===== src/rtl/inst_mem_loader.sv =====
// Boot-time instruction memory loader.
// Consumes a byte stream: 16-bit little-endian word count, then that many
// little-endian 32-bit instructions, each written to the instruction memory.
// The CPU is held off while a load is in flight or after a rejected header.
module inst_mem_loader #(
    parameter int INST_MEM_SIZE = 1024,
    parameter int CNT_W         = 16
) (
    input  logic             clk,
    input  logic             rst,
    input  logic             start,
    input  logic [7:0]       rx_data,
    input  logic             rx_valid,
    output logic             rx_ready,
    output logic             wr_en,
    output logic [31:0]      wr_addr,
    output logic [31:0]      wr_data,
    output logic             cpu_hold,
    output logic             busy,
    output logic             done,
    output logic             err,
    output logic [CNT_W-1:0] word_cnt
);

    typedef enum logic [2:0] {IDLE, HDR0, HDR1, DATA, DONE, ERROR} state_t;

    localparam logic [CNT_W-1:0] LIMIT = CNT_W'(INST_MEM_SIZE);

    state_t           state;
    logic [7:0]       n_lo;       // low header byte, held until HDR1
    logic [CNT_W-1:0] n_words;    // decoded word count for this session
    logic [CNT_W-1:0] k;          // index of the word being assembled
    logic [1:0]       b;          // byte position within the current word
    logic [23:0]      asm_buf;    // first three bytes of the current word
    logic             xfer;
    logic [CNT_W-1:0] hdr;

    assign xfer = rx_valid && rx_ready;
    assign hdr  = CNT_W'({rx_data, n_lo});

    // Handshake and status are pure decodes of the state plus the write strobe.
    always_comb begin
        busy     = (state == HDR0) || (state == HDR1) || (state == DATA);
        rx_ready = busy;
        cpu_hold = busy || wr_en || (state == ERROR);
    end

    // Session FSM: header decode, word assembly and registered write port.
    always_ff @(posedge clk) begin
        if (rst) begin
            state    <= IDLE;
            wr_en    <= 1'b0;
            wr_addr  <= '0;
            wr_data  <= '0;
            done     <= 1'b0;
            err      <= 1'b0;
            word_cnt <= '0;
            n_lo     <= '0;
            n_words  <= '0;
            k        <= '0;
            b        <= '0;
            asm_buf  <= '0;
        end else begin
            wr_en <= 1'b0;
            case (state)
                IDLE, DONE, ERROR: begin
                    if (start) begin
                        state    <= HDR0;
                        done     <= 1'b0;
                        err      <= 1'b0;
                        word_cnt <= '0;
                        k        <= '0;
                        b        <= '0;
                    end
                end
                HDR0: begin
                    if (xfer) begin
                        n_lo  <= rx_data;
                        state <= HDR1;
                    end
                end
                HDR1: begin
                    if (xfer) begin
                        n_words <= hdr;
                        if (hdr == '0) begin
                            state <= DONE;
                            done  <= 1'b1;
                        end else if (hdr > LIMIT) begin
                            state <= ERROR;
                            err   <= 1'b1;
                        end else begin
                            state <= DATA;
                        end
                    end
                end
                DATA: begin
                    if (xfer) begin
                        b <= b + 2'd1;
                        case (b)
                            2'd0: asm_buf[7:0]   <= rx_data;
                            2'd1: asm_buf[15:8]  <= rx_data;
                            2'd2: asm_buf[23:16] <= rx_data;
                            default: begin
                                // Fourth byte completes the word: issue the write.
                                wr_en    <= 1'b1;
                                wr_data  <= {rx_data, asm_buf};
                                wr_addr  <= 32'(k) << 2;
                                word_cnt <= k + 1'b1;
                                k        <= k + 1'b1;
                                if (k == n_words - 1'b1) begin
                                    state <= DONE;
                                    done  <= 1'b1;
                                end
                            end
                        endcase
                    end
                end
                default: state <= IDLE;
            endcase
        end
    end

endmodule

===== config.mk =====
export PLATFORM = ihp-sg13g2
export DESIGN_NAME = inst_mem_loader
export DESIGN_NICKNAME = d
export VERILOG_FILES = /design/src/rtl/inst_mem_loader.sv
export SDC_FILE = /design/constraint.sdc
export NUM_CORES = 1
export LEC_CHECK = 0
export BUFFER_PORTS_ARGS = -buffer_cell sg13g2_buf_2
export CORE_ASPECT_RATIO = 1.1
export CORE_UTILIZATION = 55
export DETAILED_ROUTE_END_ITERATION = 16
export GPL_TIMING_DRIVEN = 1
export MAX_ROUTING_LAYER = Metal4
export PLACE_DENSITY = 0.81
export SLEW_MARGIN = 20
export SYNTH_ARGS = -nofsm -noshare
export SYNTH_HDL_FRONTEND = slang
export SYNTH_SLANG_ARGS = --single-unit

===== constraint.sdc =====
create_clock -name clk -period 2.4 [get_ports clk]
set_clock_uncertainty 0.2 [all_clocks]
set_input_delay 0.36 -clock clk [delete_from_list [all_inputs] [get_ports clk]]
set_output_delay 0.36 -clock clk [all_outputs]
set_load 0.1 [all_outputs]

===== ihp-sg13g2_excerpts/config.mk =====
# Excerpt of ihp-sg13g2/config.mk
# A value set with ?= is a default, which the design's own settings replace.
export DONT_USE_CELLS += \
sg13g2_lgcp_1 \
sg13g2_sighold \
sg13g2_slgcp_1 \
sg13g2_dfrbp_2
export IO_PLACER_V ?= Metal2
export IO_PLACER_H ?= Metal3
export CORE_MARGIN ?= 17.5
export PLACE_DENSITY ?= 0.65
export MIN_ROUTING_LAYER    ?= Metal2
export MAX_ROUTING_LAYER    ?= Metal5

===== ihp-sg13g2_excerpts/tech.lef =====
# Excerpt of ihp-sg13g2/lef/sg13g2_tech.lef
LAYER Metal1
  TYPE ROUTING ;
  DIRECTION HORIZONTAL ;
  PITCH 0.42 ;
  WIDTH 0.16 ;
END Metal1
LAYER Metal2
  TYPE ROUTING ;
  DIRECTION VERTICAL ;
  PITCH 0.48 ;
  WIDTH 0.20 ;
END Metal2
LAYER Metal3
  TYPE ROUTING ;
  DIRECTION HORIZONTAL ;
  PITCH 0.42 ;
  WIDTH 0.20 ;
END Metal3
LAYER Metal4
  TYPE ROUTING ;
  DIRECTION VERTICAL ;
  PITCH 0.48 ;
  WIDTH 0.20 ;
END Metal4
LAYER Metal5
  TYPE ROUTING ;
  DIRECTION HORIZONTAL ;
  PITCH 0.42 ;
  WIDTH 0.20 ;
END Metal5
# Excerpt of ihp-sg13g2/lef/sg13g2_stdcell.lef
SITE CoreSite
  CLASS CORE ;
  SIZE 0.48 BY 3.78 ;
END CoreSite

===== ihp-sg13g2_excerpts/setRC.tcl =====
# Excerpt of ihp-sg13g2/setRC.tcl
# kohm/um and pF/um, for estimates until the routed wires are extracted.
set_layer_rc -layer Metal2 -resistance 2.53519E-03 -capacitance 1.69121E-04
set_layer_rc -layer Metal3 -resistance 1.54329E-03 -capacitance 1.82832E-04
set_layer_rc -layer Metal4 -resistance 6.31424E-04 -capacitance 1.66454E-04
set_layer_rc -layer Metal5 -resistance 6.84051E-04 -capacitance 8.57431E-05
set_wire_rc -signal -resistance 2.07259E-03 -capacitance 1.73072E-04
set_wire_rc -clock -resistance 2.48603E-03 -capacitance 1.44812E-04

===== ihp-sg13g2_excerpts/cells.lib =====
/* An excerpt, not the whole library; the values are those that the flow read. Cells: for some kinds
   of gate, the type with the most total area after synthesis of the first run. It also covers part
   of the worst setup path after layout of the first run. Some of that path's arcs have their delay
   table, in full. Of an arc's conditions, only those that set its delay on the path are kept.
   Further tables are examples, with their first few index points only. Other cells, attributes and
   tables are omitted. */
/* ihp-sg13g2/lib/sg13g2_stdcell_typ_1p20V_25C.lib */
library (sg13g2_stdcell_typ_1p20V_25C) {
  delay_model : table_lookup;
  capacitive_load_unit (1,pf);
  leakage_power_unit : "1pW";
  time_unit : "1ns";
  voltage_unit : "1V";
  input_threshold_pct_fall : 50;
  input_threshold_pct_rise : 50;
  nom_temperature : 25;
  nom_voltage : 1.2;
  output_threshold_pct_fall : 50;
  output_threshold_pct_rise : 50;
  slew_lower_threshold_pct_fall : 20;
  slew_lower_threshold_pct_rise : 20;
  slew_upper_threshold_pct_fall : 80;
  slew_upper_threshold_pct_rise : 80;
  operating_conditions (sg13g2_stdcell_typ_1p20V_25C) {
    process : 1;
    temperature : 25;
    voltage : 1.2;
  }
  power_lut_template (POWER_7x7ds1) {
    variable_1 : input_transition_time;
    variable_2 : total_output_net_capacitance;
  }
  lu_table_template (TIMING_DELAY_7x7ds1) {
    variable_1 : input_net_transition;
    variable_2 : total_output_net_capacitance;
  }
  power_lut_template (passive_POWER_7x1ds1) {
    variable_1 : input_transition_time;
  }
  cell (sg13g2_a21oi_1) {
    area : 9.072;
    cell_leakage_power : 114.477;
    pin (Y) {
      direction : "output";
      function : "!((A1*A2)+B1)";
      max_capacitance : 0.3;
    }
    pin (A1) {
      direction : "input";
      capacitance : 0.00301392;
      rise_capacitance : 0.00298592;
      fall_capacitance : 0.00304192;
    }
    pin (A2) {
      direction : "input";
      capacitance : 0.00304949;
      rise_capacitance : 0.00309582;
      fall_capacitance : 0.00300316;
    }
    pin (B1) {
      direction : "input";
      capacitance : 0.00287829;
      rise_capacitance : 0.0029488;
      fall_capacitance : 0.00280779;
    }
  }
  cell (sg13g2_a221oi_1) {
    area : 14.5152;
    pin (Y) {
      direction : "output";
      function : "!((A1*A2)+(B1*B2)+C1)";
      max_capacitance : 0.3;
      timing () {
        related_pin : "A2";
        timing_sense : negative_unate;
        timing_type : combinational;
        when : "(A1 * B1 * !B2 * !C1)";
        cell_rise (TIMING_DELAY_7x7ds1) {
          index_1 ("0.0186, 0.0966, 0.174, 0.3294, 0.6408, 1.263, 2.5074");
          index_2 ("0.001, 0.0234, 0.039, 0.0648, 0.108, 0.18, 0.3");
          values ( \
            "0.118621, 0.318279, 0.455509, 0.682144, 1.06126, 1.69295, 2.74547", \
            "0.148888, 0.349803, 0.48724, 0.714417, 1.09371, 1.72585, 2.77782", \
            "0.16945, 0.373222, 0.510878, 0.738071, 1.11769, 1.74922, 2.80309", \
            "0.200227, 0.415539, 0.554807, 0.782205, 1.16219, 1.79458, 2.84683", \
            "0.241427, 0.486626, 0.633852, 0.867223, 1.24912, 1.88153, 2.93511", \
            "0.2868, 0.592015, 0.759565, 1.01333, 1.41199, 2.05194, 3.10514", \
            "0.339234, 0.742133, 0.949066, 1.24206, 1.68704, 2.36914, 3.44898" \
          );
        }
      }
    }
    pin (A1) {
      direction : "input";
      capacitance : 0.00296655;
      rise_capacitance : 0.00294125;
      fall_capacitance : 0.00299185;
    }
    pin (A2) {
      direction : "input";
      capacitance : 0.00300247;
      rise_capacitance : 0.00305076;
      fall_capacitance : 0.00295419;
    }
    pin (B1) {
      direction : "input";
      capacitance : 0.00292453;
      rise_capacitance : 0.00291621;
      fall_capacitance : 0.00293285;
    }
    pin (B2) {
      direction : "input";
      capacitance : 0.00302059;
      rise_capacitance : 0.00308525;
      fall_capacitance : 0.00295594;
    }
    pin (C1) {
      direction : "input";
      capacitance : 0.0028559;
      rise_capacitance : 0.00293337;
      fall_capacitance : 0.00277843;
    }
  }
  cell (sg13g2_buf_1) {
    area : 7.2576;
    cell_leakage_power : 110.317;
    pin (X) {
      direction : "output";
      function : "A";
      max_capacitance : 0.3;
    }
    pin (A) {
      direction : "input";
      capacitance : 0.00226339;
      rise_capacitance : 0.00229273;
      fall_capacitance : 0.00223405;
    }
  }
  cell (sg13g2_dfrbpq_1) {
    area : 48.9888;
    cell_leakage_power : 510.516;
    pin (Q) {
      direction : "output";
      function : "IQ";
      max_capacitance : 0.3;
      timing () {
        related_pin : "CLK";
        timing_sense : non_unate;
        timing_type : rising_edge;
        cell_fall (TIMING_DELAY_7x7ds1) {
          index_1 ("0.0186, 0.0966, 0.174, 0.3294, 0.6408, 1.263, 2.5074");
          index_2 ("0.001, 0.0234, 0.039, 0.0648, 0.108, 0.18, 0.3");
          values ( \
            "0.154285, 0.209118, 0.243731, 0.300859, 0.396453, 0.555453, 0.820278", \
            "0.191894, 0.246853, 0.281603, 0.338701, 0.434144, 0.593605, 0.857955", \
            "0.217177, 0.272107, 0.306819, 0.363899, 0.459339, 0.618299, 0.883161", \
            "0.253708, 0.308658, 0.343414, 0.400468, 0.495945, 0.654813, 0.919667", \
            "0.304544, 0.359502, 0.394272, 0.451322, 0.546755, 0.705678, 0.97054", \
            "0.373717, 0.428682, 0.463415, 0.520528, 0.615938, 0.774976, 1.03977", \
            "0.460282, 0.51517, 0.549932, 0.607023, 0.702482, 0.861511, 1.12629" \
          );
        }
      }
    }
    pin (CLK) {
      direction : "input";
      capacitance : 0.00276968;
      rise_capacitance : 0.00296935;
      fall_capacitance : 0.00253673;
      internal_power () {
        rise_power (passive_POWER_7x1ds1) {
          index_1 ("0.0186, 0.0966");
          values ( \
            "0.0110468, 0.0106605" \
          );
        }
      }
    }
    pin (D) {
      direction : "input";
      capacitance : 0.00141962;
      rise_capacitance : 0.00140953;
      fall_capacitance : 0.00142972;
    }
    pin (RESET_B) {
      direction : "input";
      capacitance : 0.00508666;
      rise_capacitance : 0.00509659;
      fall_capacitance : 0.00507838;
    }
    ff (IQ,IQN) {
      clear : "RESET_B'";
      clocked_on : "CLK";
      next_state : "D";
    }
  }
  cell (sg13g2_nand2_1) {
    area : 7.2576;
    cell_leakage_power : 81.2456;
    pin (Y) {
      direction : "output";
      function : "!(A*B)";
      max_capacitance : 0.3;
      internal_power () {
        related_pin : "B";
        rise_power (POWER_7x7ds1) {
          index_1 ("0.0186, 0.0966, 0.174");
          index_2 ("0.001, 0.0234");
          values ( \
            "0.00191815, 0.00206323", \
            "0.00176814, 0.00192937", \
            "0.00188254, 0.00186873" \
          );
        }
      }
    }
    pin (A) {
      direction : "input";
      capacitance : 0.00288593;
      rise_capacitance : 0.00292764;
      fall_capacitance : 0.00284422;
    }
    pin (B) {
      direction : "input";
      capacitance : 0.00297812;
      rise_capacitance : 0.00309603;
      fall_capacitance : 0.0028602;
    }
  }
  cell (sg13g2_nand3b_1) {
    area : 12.7008;
    pin (Y) {
      direction : "output";
      function : "!(!A_N*B*C)";
      max_capacitance : 0.3;
      timing () {
        related_pin : "C";
        timing_sense : negative_unate;
        timing_type : combinational;
        cell_fall (TIMING_DELAY_7x7ds1) {
          index_1 ("0.0186, 0.0966, 0.174, 0.3294, 0.6408, 1.263, 2.5074");
          index_2 ("0.001, 0.0234, 0.039, 0.0648, 0.108, 0.18, 0.3");
          values ( \
            "0.0602347, 0.196311, 0.289526, 0.443685, 0.701302, 1.13078, 1.84671", \
            "0.0852217, 0.226951, 0.320666, 0.475036, 0.733121, 1.16292, 1.87931", \
            "0.10193, 0.253028, 0.347963, 0.502714, 0.761096, 1.19073, 1.90678", \
            "0.125252, 0.297875, 0.3982, 0.556315, 0.81563, 1.24579, 1.96327", \
            "0.156048, 0.372453, 0.48493, 0.655241, 0.923731, 1.35708, 2.07363", \
            "0.194118, 0.488339, 0.623842, 0.820704, 1.115, 1.57035, 2.29791", \
            "0.252543, 0.653643, 0.835225, 1.07949, 1.42691, 1.93549, 2.71271" \
          );
        }
      }
    }
    pin (A_N) {
      direction : "input";
      capacitance : 0.00222256;
      rise_capacitance : 0.00225252;
      fall_capacitance : 0.00219259;
    }
    pin (B) {
      direction : "input";
      capacitance : 0.00297309;
      rise_capacitance : 0.00307879;
      fall_capacitance : 0.00286738;
    }
    pin (C) {
      direction : "input";
      capacitance : 0.00298984;
      rise_capacitance : 0.00311115;
      fall_capacitance : 0.00286853;
    }
  }
  cell (sg13g2_xor2_1) {
    area : 14.5152;
    cell_leakage_power : 184.817;
    pin (X) {
      direction : "output";
      function : "(A^B)";
      max_capacitance : 0.3;
    }
    pin (A) {
      direction : "input";
      capacitance : 0.00574527;
      rise_capacitance : 0.00581365;
      fall_capacitance : 0.00567688;
    }
    pin (B) {
      direction : "input";
      capacitance : 0.00513561;
      rise_capacitance : 0.00521677;
      fall_capacitance : 0.00505445;
    }
  }
}

The excerpt's cells in the synthesized netlist of the first run
Cells by type: dfrbpq_1 (number 120, area 5878.7 um2); nand2_1 (number 213, area 1545.9 um2); a21oi_1 (number 107, area 970.7 um2); buf_1 (number 62, area 450.0 um2); xor2_1 (number 16, area 232.2 um2); a221oi_1 (number 5, area 72.6 um2); nand3b_1 (number 3, area 38.1 um2); types not in the excerpt (34) (number 167, area 1796.1 um2); all cells (number 693, area 10984.2 um2).

Cell delays on the worst setup path of the routed design of the first run
Loads are pin plus wire capacitance. Wire resistance can move a delay away from a plain table lookup.

Path kind: reg-to-reg. Launch clock arrival: 0.3601 ns.

Arcs: dfrbpq_1 (timing arc CLK -> Q, edges rise -> fall, wire delay to the input 0.0000 ns, input slew 0.0229 ns, fanout 8, output load 0.0383 pF, arc delay 0.2438 ns, arrival at the output 0.6039 ns); nor4_2 (timing arc A -> Y, edges fall -> rise, wire delay to the input 0.0010 ns, input slew 0.1226 ns, fanout 6, output load 0.0297 pF, arc delay 0.3155 ns, arrival at the output 0.9204 ns); nand3b_1 (timing arc C -> Y, edges rise -> fall, wire delay to the input 0.0004 ns, input slew 0.2991 ns, fanout 4, output load 0.0222 pF, arc delay 0.2796 ns, arrival at the output 1.2005 ns); nor3_1 (timing arc B -> Y, edges fall -> rise, wire delay to the input 0.0002 ns, input slew 0.2276 ns, fanout 1, output load 0.0102 pF, arc delay 0.2114 ns, arrival at the output 1.4120 ns); mux2_1 (timing arc S -> X, edges rise -> fall, wire delay to the input 0.0002 ns, input slew 0.1778 ns, fanout 1, output load 0.0098 pF, arc delay 0.2199 ns, arrival at the output 1.6321 ns); nor4_2 (timing arc A -> Y, edges fall -> rise, wire delay to the input 0.0002 ns, input slew 0.0553 ns, fanout 3, output load 0.0174 pF, arc delay 0.2217 ns, arrival at the output 1.8540 ns); nand2b_2 (timing arc B -> Y, edges rise -> fall, wire delay to the input 0.0002 ns, input slew 0.2027 ns, fanout 2, output load 0.0093 pF, arc delay 0.0910 ns, arrival at the output 1.9452 ns); a221oi_1 (timing arc A2 -> Y, edges fall -> rise, wire delay to the input 0.0001 ns, input slew 0.0672 ns, fanout 1, output load 0.0019 pF, arc delay 0.1453 ns, arrival at the output 2.0906 ns).

Arrival: 2.0906 ns. Required time: 2.4209 ns. Slack: 0.3302 ns.

==> summary.txt, run 1 <==
Status: complete, but fails checks
Violated checks: max-fanout violations
Skew-Pair Late Insertion Delay: 0.36 ns
First-pass GRT wire length: 35500 um
Pwr/cell area: 452 mW/mm^2
Clock sinks: 120
Max-fanout violation count: 1
Main synth FF type: dfrbpq_1
Cells after Synth: 693
Syn avg cell area: 15.9 um^2
Fillers: 872
Worst Hold Depth: 3
Final worst-path cycle share: 0.862
Hold Vio Cnt, Final: 0
GRT overflow: 0
DP Area: 0.0124 mm^2
Detail Route Antenna Nets: 0
Final Cell Area: 0.0139 mm^2
DIE HEIGHT: 183 um
Initial antenna violation count: 0
Crit path DAT: 2.09 ns
Die W: 170 um
Final Critical Period: 2.07 ns
Sequential area share after synthesis: 0.535
Share of layout cells above drive strength 1: 0.151
DRC: 0
Starting DRT DRC Count: 454
Initial core utilization: 0.569
Drt pass-1 iters: 5
Hold Crit Class: input pin to flop
P_leak: 425 nW
Worst setup path start: n_words[0]
Critical Path RT: 2.42 ns
Sequential Area: 0.00588 mm^2
Layer with the highest usage: Metal2
Wirelength per Cell: 23.8 um
Num tapcells: 0
RSZ-0062 raised after global routing: false
P&R area growth vs syn: 26.8%
CP Launch Type: flop
Maximum VDD drop: 15300 uV
Slew Limit Fails: 0
Number of gates resized after cts: 0
Slew @ Worst Pin: 0.606 ns
Global-route track usage on Metal3: 0.140
Multi-input gate area: 0.00435 mm^2
Setup repair bufs after CTS: 0
DR vias: 5306
Count of cell types in the netlist: 41
Metal2 Use GR: 0.262
Area of the die: 0.0311 mm^2
Number of hold buffers added after cts: 0
Final-stage net count: 944
Gr usage total: 0.136
Hold Slack: 0.0476 ns
CTS tree: built
Clock transition at path regs: 0.02 ns
Synthesis-stage register bit count: 120
Core area: 0.0193 mm^2
Setup crit end kind: flop
WL final: 22400 um
Row cnt: 38
Num CTS Buffers: 49
Input/output buffers: 81
Cell area after synthesis: 0.0110 mm^2
Root Driver: buf_8
Worst r2r src: n_words[0]
Max_slew headroom: 0.758
Vias in the first global route: 5268
Routability cong.: 0.648
Pin count of the biggest net entering global routing: 17
Synth warnings: 1
Vias/cell: 5.66
Fin Setup TNS: 0 ns
Clock Path Buffers: 3
Hold_sp: rx_data[1]
Max_cap viols: 0
ANT cells: 0
H-tree depth: 5
Fmax: 483 MHz
CP max FO: 8
Dpl hpwl: 16500 um
Ports: 98
WS Path Type: flop to flop
R2r worst-path depth: 7
Setup violators final: 0
GR Util Metal4: 0.00420
==> cells in the final DEF, fill, tap and decap left out, types with 5 or more instances in the layout <==
cell type | Yosys | final
buf_8 | 4 | 33
buf_16 | 1 | 16
buf_1 | 62 | 45
nand3_1 | 13 | 13
o21ai_1 | 7 | 7
nor2b_1 | 5 | 5
tielo | 1 | 16
nand4_1 | 6 | 6
nor3_1 | 12 | 12
inv_1 | 16 | 24
nor4_1 | 5 | 5
and2_1 | 6 | 6
nand2_1 | 213 | 213
xor2_1 | 16 | 16
xnor2_1 | 12 | 12
a21oi_1 | 107 | 107
a221oi_1 | 5 | 5
buf_2 | 5 | 82
dfrbpq_1 | 120 | 120
tiehi | 1 | 120
nor2_1 | 31 | 31
==> logic make-up after synthesis <==
kind of cell,Yosys count,synth area share
flops,120,0.535
simple gates,320,0.238
compound gates,127,0.109
mux,6,0.0119
buf+inv,90,0.0677
other cells,2,0.00132
xor+xnor,28,0.0370
==> state kept, by name, summed over array words and instances, names as in the netlist <==
signal / count
err: 1
state: 3
wr_data: 32
done: 1
n_words: 16
wr_en: 1
k: 16
asm_buf: 24
wr_addr: 16
b: 2
n_lo: 8
==> critical path, cell delays in order, from the launching register on <==
cell	delay (ns)
dfrbpq_1	0.24
nor4_2	0.32
nand3b_1	0.28
nor3_1	0.21
mux2_1	0.22
nor4_2	0.22
nand2b_2	0.09
a221oi_1	0.15
==> synthesized netlist by cell type, types with 6 or more instances <==
library cell,count,area [um^2]
a21oi_1,107,971
and2_1,6,54.4
buf_1,62,450
dfrbpq_1,120,5880
inv_1,16,87.1
nand2_1,213,1550
nand3_1,13,118
nand4_1,6,65.3
nor2_1,31,225
nor3_1,12,109
o21ai_1,7,63.5
xnor2_1,12,174
xor2_1,16,232
==> final timing paths <==
kind	end	slack, ns
worst max-delay path	state[2]	0.33
worst min-delay path	asm_buf[17]	0.05
worst max register to register	state[2]	0.33
worst min register to register	wr_data[21]	0.09
==> through the flow <==
step | utilization | setup slack [ns] | cells | total power (W)
2_1_floorplan | - | 0.376 | 827 | 0.00344
3_3_place_gp | 0.641 | 0.492 | 881 | 0.00352
3_5_place_dp | 0.641 | 0.348 | 881 | 0.00354
4_1_cts | 0.721 | 0.335 | 938 | 0.00629
5_1_grt | 0.721 | 0.176 | 938 | 0.00647
6_report | 0.721 | 0.330 | 938 | 0.00629
==> cell type report <==
class	count	area share
Timing Repair Buffer	127	0.0769
Multi-Input combinational cell	481	0.312
Clock inverter	8	0.00313
Sequential cell	120	0.422
Inverter	17	0.00678
Tie cell	136	0.0709
Clock buffer	49	0.108
==> per-layer routing <==
layer / share of wire / wire, um
Metal5: 0 / 0
Metal4: 0.052 / 1160
Metal3: 0.41 / 9170
Metal2: 0.54 / 12000
==> power breakdown <==
part	switching, W	internal (W)
clock	0.000774	0.00198
sequential	0.0000448	0.00280
combinational	0.000495	0.000193
(Power assumes the default switching activity.)
==> run 2, diff against run 1 <==
==> constraint.sdc (replaced) <==
create_clock -name clk -period 1.93 [get_ports clk]
set_clock_uncertainty 0.2 [all_clocks]
set_input_delay 0.2895 -clock clk [delete_from_list [all_inputs] [get_ports clk]]
set_output_delay 0.2895 -clock clk [all_outputs]
set_load 0.1 [all_outputs]
==> run 2 against run 1 <==
Net effect: the flow still finishes with violations (max-fanout violations); non-clock buffer count grew 27; combinational power rose by 31%; die area unchanged; clock-buffer cell count stayed put; flip-flop and latch count unchanged; maximum frequency up 10%; clock power up 25%; register-to-register slack worse by 0.27 ns; hold slack better by 0.0056 ns; routed wire length grew 1.6%; worst setup slack got worse by 0.27 ns; critical endpoint is now state[1]; largest cell class unchanged; largest power group unchanged; highest routed layer unchanged.
==> summary.txt, run 2 (synthesis results as in run 1) <==
Final Critical Period: 1.87 ns (was 2.07 ns)
Vias in the first global route: 5351 (was 5268)
Max FFs per register: 32 (unchanged)
Worst r2r dst: state[1] (was state[2])
Final-stage net count: 971 (was 944)
Pwr/cell area: 554 mW/mm^2 (was 452 mW/mm^2)
Wirelength per Cell: 23.6 um (was 23.8 um)
Max_slew headroom: 0.776 (was 0.758)
DR vias: 5394 (was 5306)
Status: complete, but fails checks (unchanged)
Final worst-path cycle share: 0.971 (was 0.862)
Commonest non-fill, non-tap cell in the layout: nand2_1 (unchanged)
CP max FO: 7 (was 8)
Reg with most FFs: wr_data (unchanged)
GRT overflow: 0 (unchanged)
CTS tree: built (unchanged)
First-pass GRT wire length: 36300 um (was 35500 um)
Skew-Pair Late Insertion Delay: 0.37 ns (was 0.36 ns)
Setup violators final: 0 (unchanged)
Area of the die: 0.0311 mm^2 (unchanged)
Drt pass-1 iters: 5 (unchanged)
Max-fanout violation count: 1 (unchanged)
Num tapcells: 0 (unchanged)
H-tree depth: 5 (unchanged)
WL final: 22700 um (was 22400 um)
Num CTS Buffers: 49 (unchanged)
DIE HEIGHT: 183 um (unchanged)
Critical Path RT: 1.98 ns (was 2.42 ns)
Worst setup path start: n_words[2] (was n_words[0])
Setup crit end kind: flop (unchanged)
Biggest regs: wr_data (32), asm_buf (24) (unchanged)
Commonest non-fill, non-tap cells in the layout: nand2_1, tiehi, dfrbpq_1, a21oi_1, buf_2 (was nand2_1, dfrbpq_1, tiehi, a21oi_1, buf_2)
Hold Crit Class: input pin to flop (unchanged)
Ports: 98 (unchanged)
Core area: 0.0193 mm^2 (unchanged)
Input/output buffers: 81 (unchanged)
P_leak: 415 nW (was 425 nW)
Dpl cells: 896 (was 881)
Hold_sp: rx_valid (was rx_data[1])
CP Launch Type: flop (unchanged)
WS Path Type: flop to flop (unchanged)
Die W: 170 um (unchanged)
Slew @ Worst Pin: 0.562 ns (was 0.606 ns)
Clock sinks: 120 (unchanged)
ANT cells: 0 (unchanged)
Slew Limit Fails: 0 (unchanged)
Starting DRT DRC Count: 348 (was 454)
Fmax: 534 MHz (was 483 MHz)
Maximum VDD drop: 20600 uV (was 15300 uV)
Gr usage total: 0.140 (was 0.136)
Final Cell Area: 0.0142 mm^2 (was 0.0139 mm^2)
Max_cap viols: 0 (unchanged)
Row cnt: 38 (unchanged)
Share of layout cells above drive strength 1: 0.153 (was 0.151)
Dpl hpwl: 16400 um (was 16500 um)
P&R area growth vs syn: 29.4% (was 26.8%)
Vias/cell: 5.59 (was 5.66)
R2r worst-path depth: 9 (was 7)
Clock transition at path regs: 0.02 ns (about the same)
Crit path DAT: 1.92 ns (was 2.09 ns)
Violated checks: max-fanout violations (unchanged)
Routability cong.: 0.638 (was 0.648)
Hold Vio Cnt, Final: 0 (unchanged)
Pin count of the biggest net entering global routing: 17 (unchanged)
DP Area: 0.0125 mm^2 (was 0.0124 mm^2)
Root Driver: buf_8 (unchanged)
Worst r2r src: n_words[2] (was n_words[0])
Clock Path Buffers: 3 (unchanged)
Worst reg2reg setup slack: 0.06 ns (was 0.33 ns)
Hold Path Sink: done (was asm_buf[17])
Initial core utilization: 0.569 (unchanged)
Layout Cells excl Fill: 965 (was 938)
Initial antenna violation count: 0 (unchanged)
DRC: 0 (unchanged)
Worst Hold Depth: 5 (was 3)
Detail Route Antenna Nets: 0 (unchanged)
[run 2: worst max-delay path by stage]
| stage | end | slack [ns] |
|---|---|---|
| detailed placement | k[11] | 0.07 |
| CTS | k[11] | 0.05 |
| finish | state[1] | 0.06 |
| global route | state[0] | -0.03 |
| global placement | k[11] | 0.13 |
| floorplan | state[2] | 0.12 |
[run 2: report_power, final]
| part | internal, W | switching [W] |
|---|---|---|
| combinational | 0.000260 | 0.000642 |
| clock | 0.00246 | 0.000972 |
| sequential | 0.00349 | 0.0000486 |
[run 2: stage by stage]
| step | utilization | setup slack, ns | hold WS [ns] | setup TNS (ns) | total power (W) |
|---|---|---|---|---|---|
| after global placement | 0.647 | 0.132 | 0.0849 | 0 | 0.00439 |
| after global routing | 0.736 | -0.0277 | 0.0522 | -0.0828 | 0.00811 |
| after floorplan | - | 0.121 | 0.0733 | 0 | 0.00428 |
| final | 0.736 | 0.0561 | 0.0532 | 0 | 0.00787 |
| after CTS | 0.734 | 0.0451 | 0.0350 | 0 | 0.00788 |
| after detailed placement | 0.647 | 0.0700 | 0.0864 | 0 | 0.00443 |
[run 2: cell type report]
class	count	area (um^2)
tie cells	136	987
multi-input cells	481	4350
flip-flops and latches	120	5880
fillers	836	5090
repair buffers	154	1350
clock inverters	8	43.5
inverters	17	94.3
clock buffers	49	1500
[run 2: timing repair]
item	in CTS	in global routing
hold buffers	8	0
setup buffers	0	4
endpoints found under the setup margin	0	8
gates resized for setup	0	4
endpoints found under the hold margin	36	0
[run 2: critical path, cell delays in order, from the launching register on]
cell and delay (ns):
dfrbpq_1 0.23, nor4_2 0.24, buf_2 0.15, a21oi_1 0.06, or4_1 0.19, a21o_1 0.13, nor4_2 0.25, buf_1 0.13
nand3b_1 0.08, and4_1 0.10
[run 2: per-layer routing]
metal	vias up	wire (um)	global-route usage
Metal1	2768	-	-
Metal2	2430	12600	0.275
Metal4	0	1110	0.00304
Metal3	196	9000	0.142
Metal5	-	0	-
==> run 3, diff against run 2 <==
--- a/config.mk
+++ b/config.mk
@@ -5,13 +5,14 @@
 export SDC_FILE = /design/constraint.sdc
 export NUM_CORES = 1
 export LEC_CHECK = 0
+export ABC_AREA = 1
 export BUFFER_PORTS_ARGS = -buffer_cell sg13g2_buf_2
 export CORE_ASPECT_RATIO = 1.1
 export CORE_UTILIZATION = 55
 export DETAILED_ROUTE_END_ITERATION = 16
 export GPL_TIMING_DRIVEN = 1
 export MAX_ROUTING_LAYER = Metal4
-export PLACE_DENSITY = 0.81
+export PLACE_DENSITY = 0.82
 export SLEW_MARGIN = 20
 export SYNTH_ARGS = -nofsm -noshare
 export SYNTH_HDL_FRONTEND = slang
==> run 3 against run 2 <==
Net effect: the flow finishes with violations (max-fanout violations, negative setup slack); critical endpoint is now state[0]; sequential share of layout area fell by 0.11 points; register-to-register slack got worse by 0.16 ns; largest cell class unchanged; non-clock buffer count rose by 28; first-iteration DRC count rose by 36%; clock-buffer cell count did not move; combinational power rose by 91%.
==> summary.txt, run 3 <==
Internal: 0.00663 W (was 0.00621 W)
Synth cell count leaders: dfrbpq_1, a21oi_1, o21ai_1 (was nand2_1, dfrbpq_1, a21oi_1)
Layer with the highest usage: Metal2 (unchanged)
Ports: 98 (unchanged)
Num CTS Buffers: 49 (unchanged)
Crit path DAT: 2.07 ns (was 1.92 ns)
Main synth FF type: dfrbpq_1 (unchanged)
Area of the die: 0.0300 mm^2 (was 0.0311 mm^2)
Most common cell in the netlist: dfrbpq_1 (was nand2_1)
GRT overflow: 0 (unchanged)
Global-route track usage on Metal3: 0.137 (was 0.142)
DRC: 0 (unchanged)
Switching power: 0.00217 W (was 0.00166 W)
Hold Crit Class: input pin to flop (unchanged)
Clock Path Buffers: 3 (unchanged)
Final worst-path cycle share: 1.05 (was 0.971)
Count of cell types in the netlist: 26 (was 41)
WL final: 24500 um (was 22700 um)
WS Path Type: flop to flop (unchanged)
Maximum VDD drop: 9310 uV (was 20600 uV)
Pwr/cell area: 616 mW/mm^2 (was 554 mW/mm^2)
Largest stage delay on the critical path: 0.20 ns (was 0.25 ns)
First-pass GRT wire length: 37400 um (was 36300 um)
Sw frac: 0.246 (was 0.211)
Row cnt: 37 (was 38)
Routability cong.: 0.669 (was 0.638)
Initial antenna violation count: 0 (unchanged)
P_leak: 370 nW (was 415 nW)
Hold Slack: 0.0130 ns (was 0.0532 ns)
DP Area: 0.0123 mm^2 (was 0.0125 mm^2)
Num tapcells: 0 (unchanged)
Initial core utilization: 0.572 (was 0.569)
Worst Setup EP: state[0] (was state[1])
Sequential group share of total power: 0.415 (was 0.449)
Worst path depth: 14 (was 9)
R2r worst-path depth: 14 (was 9)
Commonest non-fill, non-tap cell in the layout: tiehi (was nand2_1)
CP max FO: 3 (was 7)
Max_slew headroom: 0.875 (was 0.776)
CP Launch Type: flop (unchanged)
Sequential area share after synthesis: 0.561 (was 0.535)
Setup crit end kind: flop (unchanged)
Cell area after synthesis: 0.0105 mm^2 (was 0.0110 mm^2)
Worst setup path start: n_words[0] (was n_words[2])
Pin count of the biggest net entering global routing: 17 (unchanged)
Gr usage total: 0.153 (was 0.140)
Post-synth top area cell: dfrbpq_1 (unchanged)
Crit path cell chain: nor2_2 > nand4_1 > nor3_2 > nand4_1 > nor3_2 > nand3_1 > nand2_1 > nand2_1 > nand2_1 > nand3_1 > nor2_2 > nor2_2 > nor3_2 > nor2_1 (was nor4_2 > buf_2 > a21oi_1 > or4_1 > a21o_1 > nor4_2 > buf_1 > nand3b_1 > and4_1)
Status: complete, but fails checks (unchanged)
Delay-heaviest family, CP: simple AND/OR/NAND/NOR gates (unchanged)
Final Critical Period: 2.03 ns (was 1.87 ns)
DIE HEIGHT: 180 um (was 183 um)
Commonest non-fill, non-tap cells in the layout: tiehi, dfrbpq_1, a21oi_1, o21ai_1, inv_1 (was nand2_1, tiehi, dfrbpq_1, a21oi_1, buf_2)
Worst r2r dst: state[0] (was state[1])
Hold_sp: rx_data[1] (was rx_valid)
Synth top area share: 0.561 (was 0.535)
Slew @ Worst Pin: 0.315 ns (was 0.562 ns)
Max_cap viols: 0 (unchanged)
Worst reg2reg setup slack: -0.10 ns (was 0.06 ns)
Setup violators final: 6 (was 0)
Die W: 167 um (was 170 um)
RSZ-0062 raised after global routing: true
Root Driver: buf_8 (unchanged)
Wirelength per Cell: 24.6 um (was 23.6 um)
Drt pass-1 iters: 4 (was 5)
Total power: 0.00880 W (was 0.00787 W)
Reg with most FFs: wr_data (unchanged)
Cells after Synth: 679 (was 693)
Starting DRT DRC Count: 472 (was 348)
Synthesis-stage register bit count: 120 (unchanged)
Final-stage net count: 1001 (was 971)
Final Cell Area: 0.0143 mm^2 (was 0.0142 mm^2)
DR vias: 5752 (was 5394)
Critical path buffers and inverters: 0 (was 2)
P&R area growth vs syn: 36.1% (was 29.4%)
Max-fanout violation count: 1 (unchanged)
Skew-Pair Late Insertion Delay: 0.36 ns (was 0.37 ns)
Biggest regs: wr_data (32), asm_buf (24) (unchanged)
Dpl hpwl: 17100 um (was 16400 um)
Max FFs per register: 32 (unchanged)
Sequential Area: 0.00589 mm^2 (was 0.00588 mm^2)
Hold Vio Cnt, Final: 0 (unchanged)
Detail Route Antenna Nets: 0 (unchanged)
Vias/cell: 5.78 (was 5.59)
ANT cells: 0 (unchanged)
Input/output buffers: 81 (unchanged)
Critical Path RT: 1.97 ns (was 1.98 ns)
Worst path slowest cell: nand4_1 (was nor4_2)
Clk pwr share: 0.390 (was 0.436)
Clock transition at path regs: 0.02 ns (about the same)
Violated checks: max-fanout violations, negative setup slack (was max-fanout violations)
Share of layout cells above drive strength 1: 0.186 (was 0.153)
Synth warnings: 1 (unchanged)
Multi-input gate area: 0.00376 mm^2 (was 0.00435 mm^2)
Syn avg cell area: 15.4 um^2 (was 15.9 um^2)
H-tree depth: 5 (unchanged)
Comb power frac: 0.195 (was 0.115)
Core area: 0.0183 mm^2 (was 0.0193 mm^2)
Metal2 Use GR: 0.319 (was 0.275)
Clock sinks: 120 (unchanged)
CTS tree: built (unchanged)
Fmax: 493 MHz (was 534 MHz)
GR Util Metal4: 0.00973 (was 0.00304)
Setup WS post-layout: -0.100 ns (was 0.0561 ns)
Worst r2r src: n_words[0] (was n_words[2])
Slew Limit Fails: 0 (unchanged)
Top post-synthesis cells by area: dfrbpq_1, a21oi_1, o21ai_1 (was dfrbpq_1, nand2_1, a21oi_1)
Fillers: 712 (was 836)
Vias in the first global route: 5475 (was 5351)
==> run 3: cell types whose count changed after synthesis, sizes merged, moves of 5 or more <==
cell / change
nand3: +13
o21ai: +97
and2: -6
a221oi: -5
xor2: -13
mux2: -5
nor2: +7
nor3: +12
nand2: -145
nand2b: -5
inv: +78
buf: -16
==> run 3: routing by layer <==
| metal | routed length, um | up-vias | part of all wire |
|---|---|---|---|
| Metal5 | 0 | - | 0 |
| Metal4 | 1970 | 0 | 0.081 |
| Metal3 | 8940 | 307 | 0.37 |
| Metal2 | 13500 | 2634 | 0.55 |
| Metal1 | - | 2811 | - |
==> run 3: per-stage QoR <==
step                 util  std cells  worst slack [ns]  TNS, ns
CTS                 0.769        983           -0.0190  -0.0359
floorplan               -        813           -0.0160  -0.0160
global placement    0.673        908            0.0290        0
finish              0.779        995            -0.100   -0.515
detailed placement  0.674        909           -0.0621   -0.203
global route        0.779        995            -0.273    -1.54
==> run 3: worst min path at each step <==
| stage | cells after the start | to |
|---|---|---|
| global route | 3 | asm_buf[11] |
| global placement | 2 | wr_data[6] |
| floorplan | 2 | asm_buf[0] |
| CTS | 3 | wr_data[25] |
| finish | 3 | wr_data[25] |
| detailed placement | 2 | asm_buf[23] |
==> run 3: worst reg2reg max path: cells and delay by family (launching register included) <==
family | cells | stage delay, ns
simple gates | 14 | 1.53
flops | 1 | 0.18
==> run 3: power groups by stage <==
stage	combinational, W	clock (W)	sequential [W]
3_5_place_dp	0.00136	0	0.00366
5_1_grt	0.00185	0.00358	0.00366
2_1_floorplan	0.00103	0	0.00369
3_3_place_gp	0.00130	0	0.00365
4_1_cts	0.00149	0.00344	0.00364
6_report	0.00172	0.00343	0.00365
==> run 3: layout make-up <==
type / instances / share of cell area
clock inverter: 8 / 0.00305
multi-input combinational: 405 / 0.263
tie: 136 / 0.0691
sequential: 120 / 0.413
inverter: 95 / 0.0371
timing repair buffer: 182 / 0.109
clock buffer: 49 / 0.105
==> run 3: repair_timing <==
action,4_1_cts,5_1_grt
endpoints found under the setup margin,4,8
pin swaps,12,23
hold buffers,5,0
setup buffers,12,12
hold endpoints to repair,10,0
gates resized for setup,9,21
==> run 3: logic make-up (layout without fill, tap and decap cells) <==
group                     after synthesis  count (layout)  share of synthesized area
xor gates and xnor gates               13              13                     0.0180
AOI/OAI and AO/OA                     217             217                      0.188
and+or+nand+nor                       175             175                      0.143
buffers and inverters                 152             334                     0.0893
DFF                                   120             120                      0.561
other                                   2             136                    0.00138
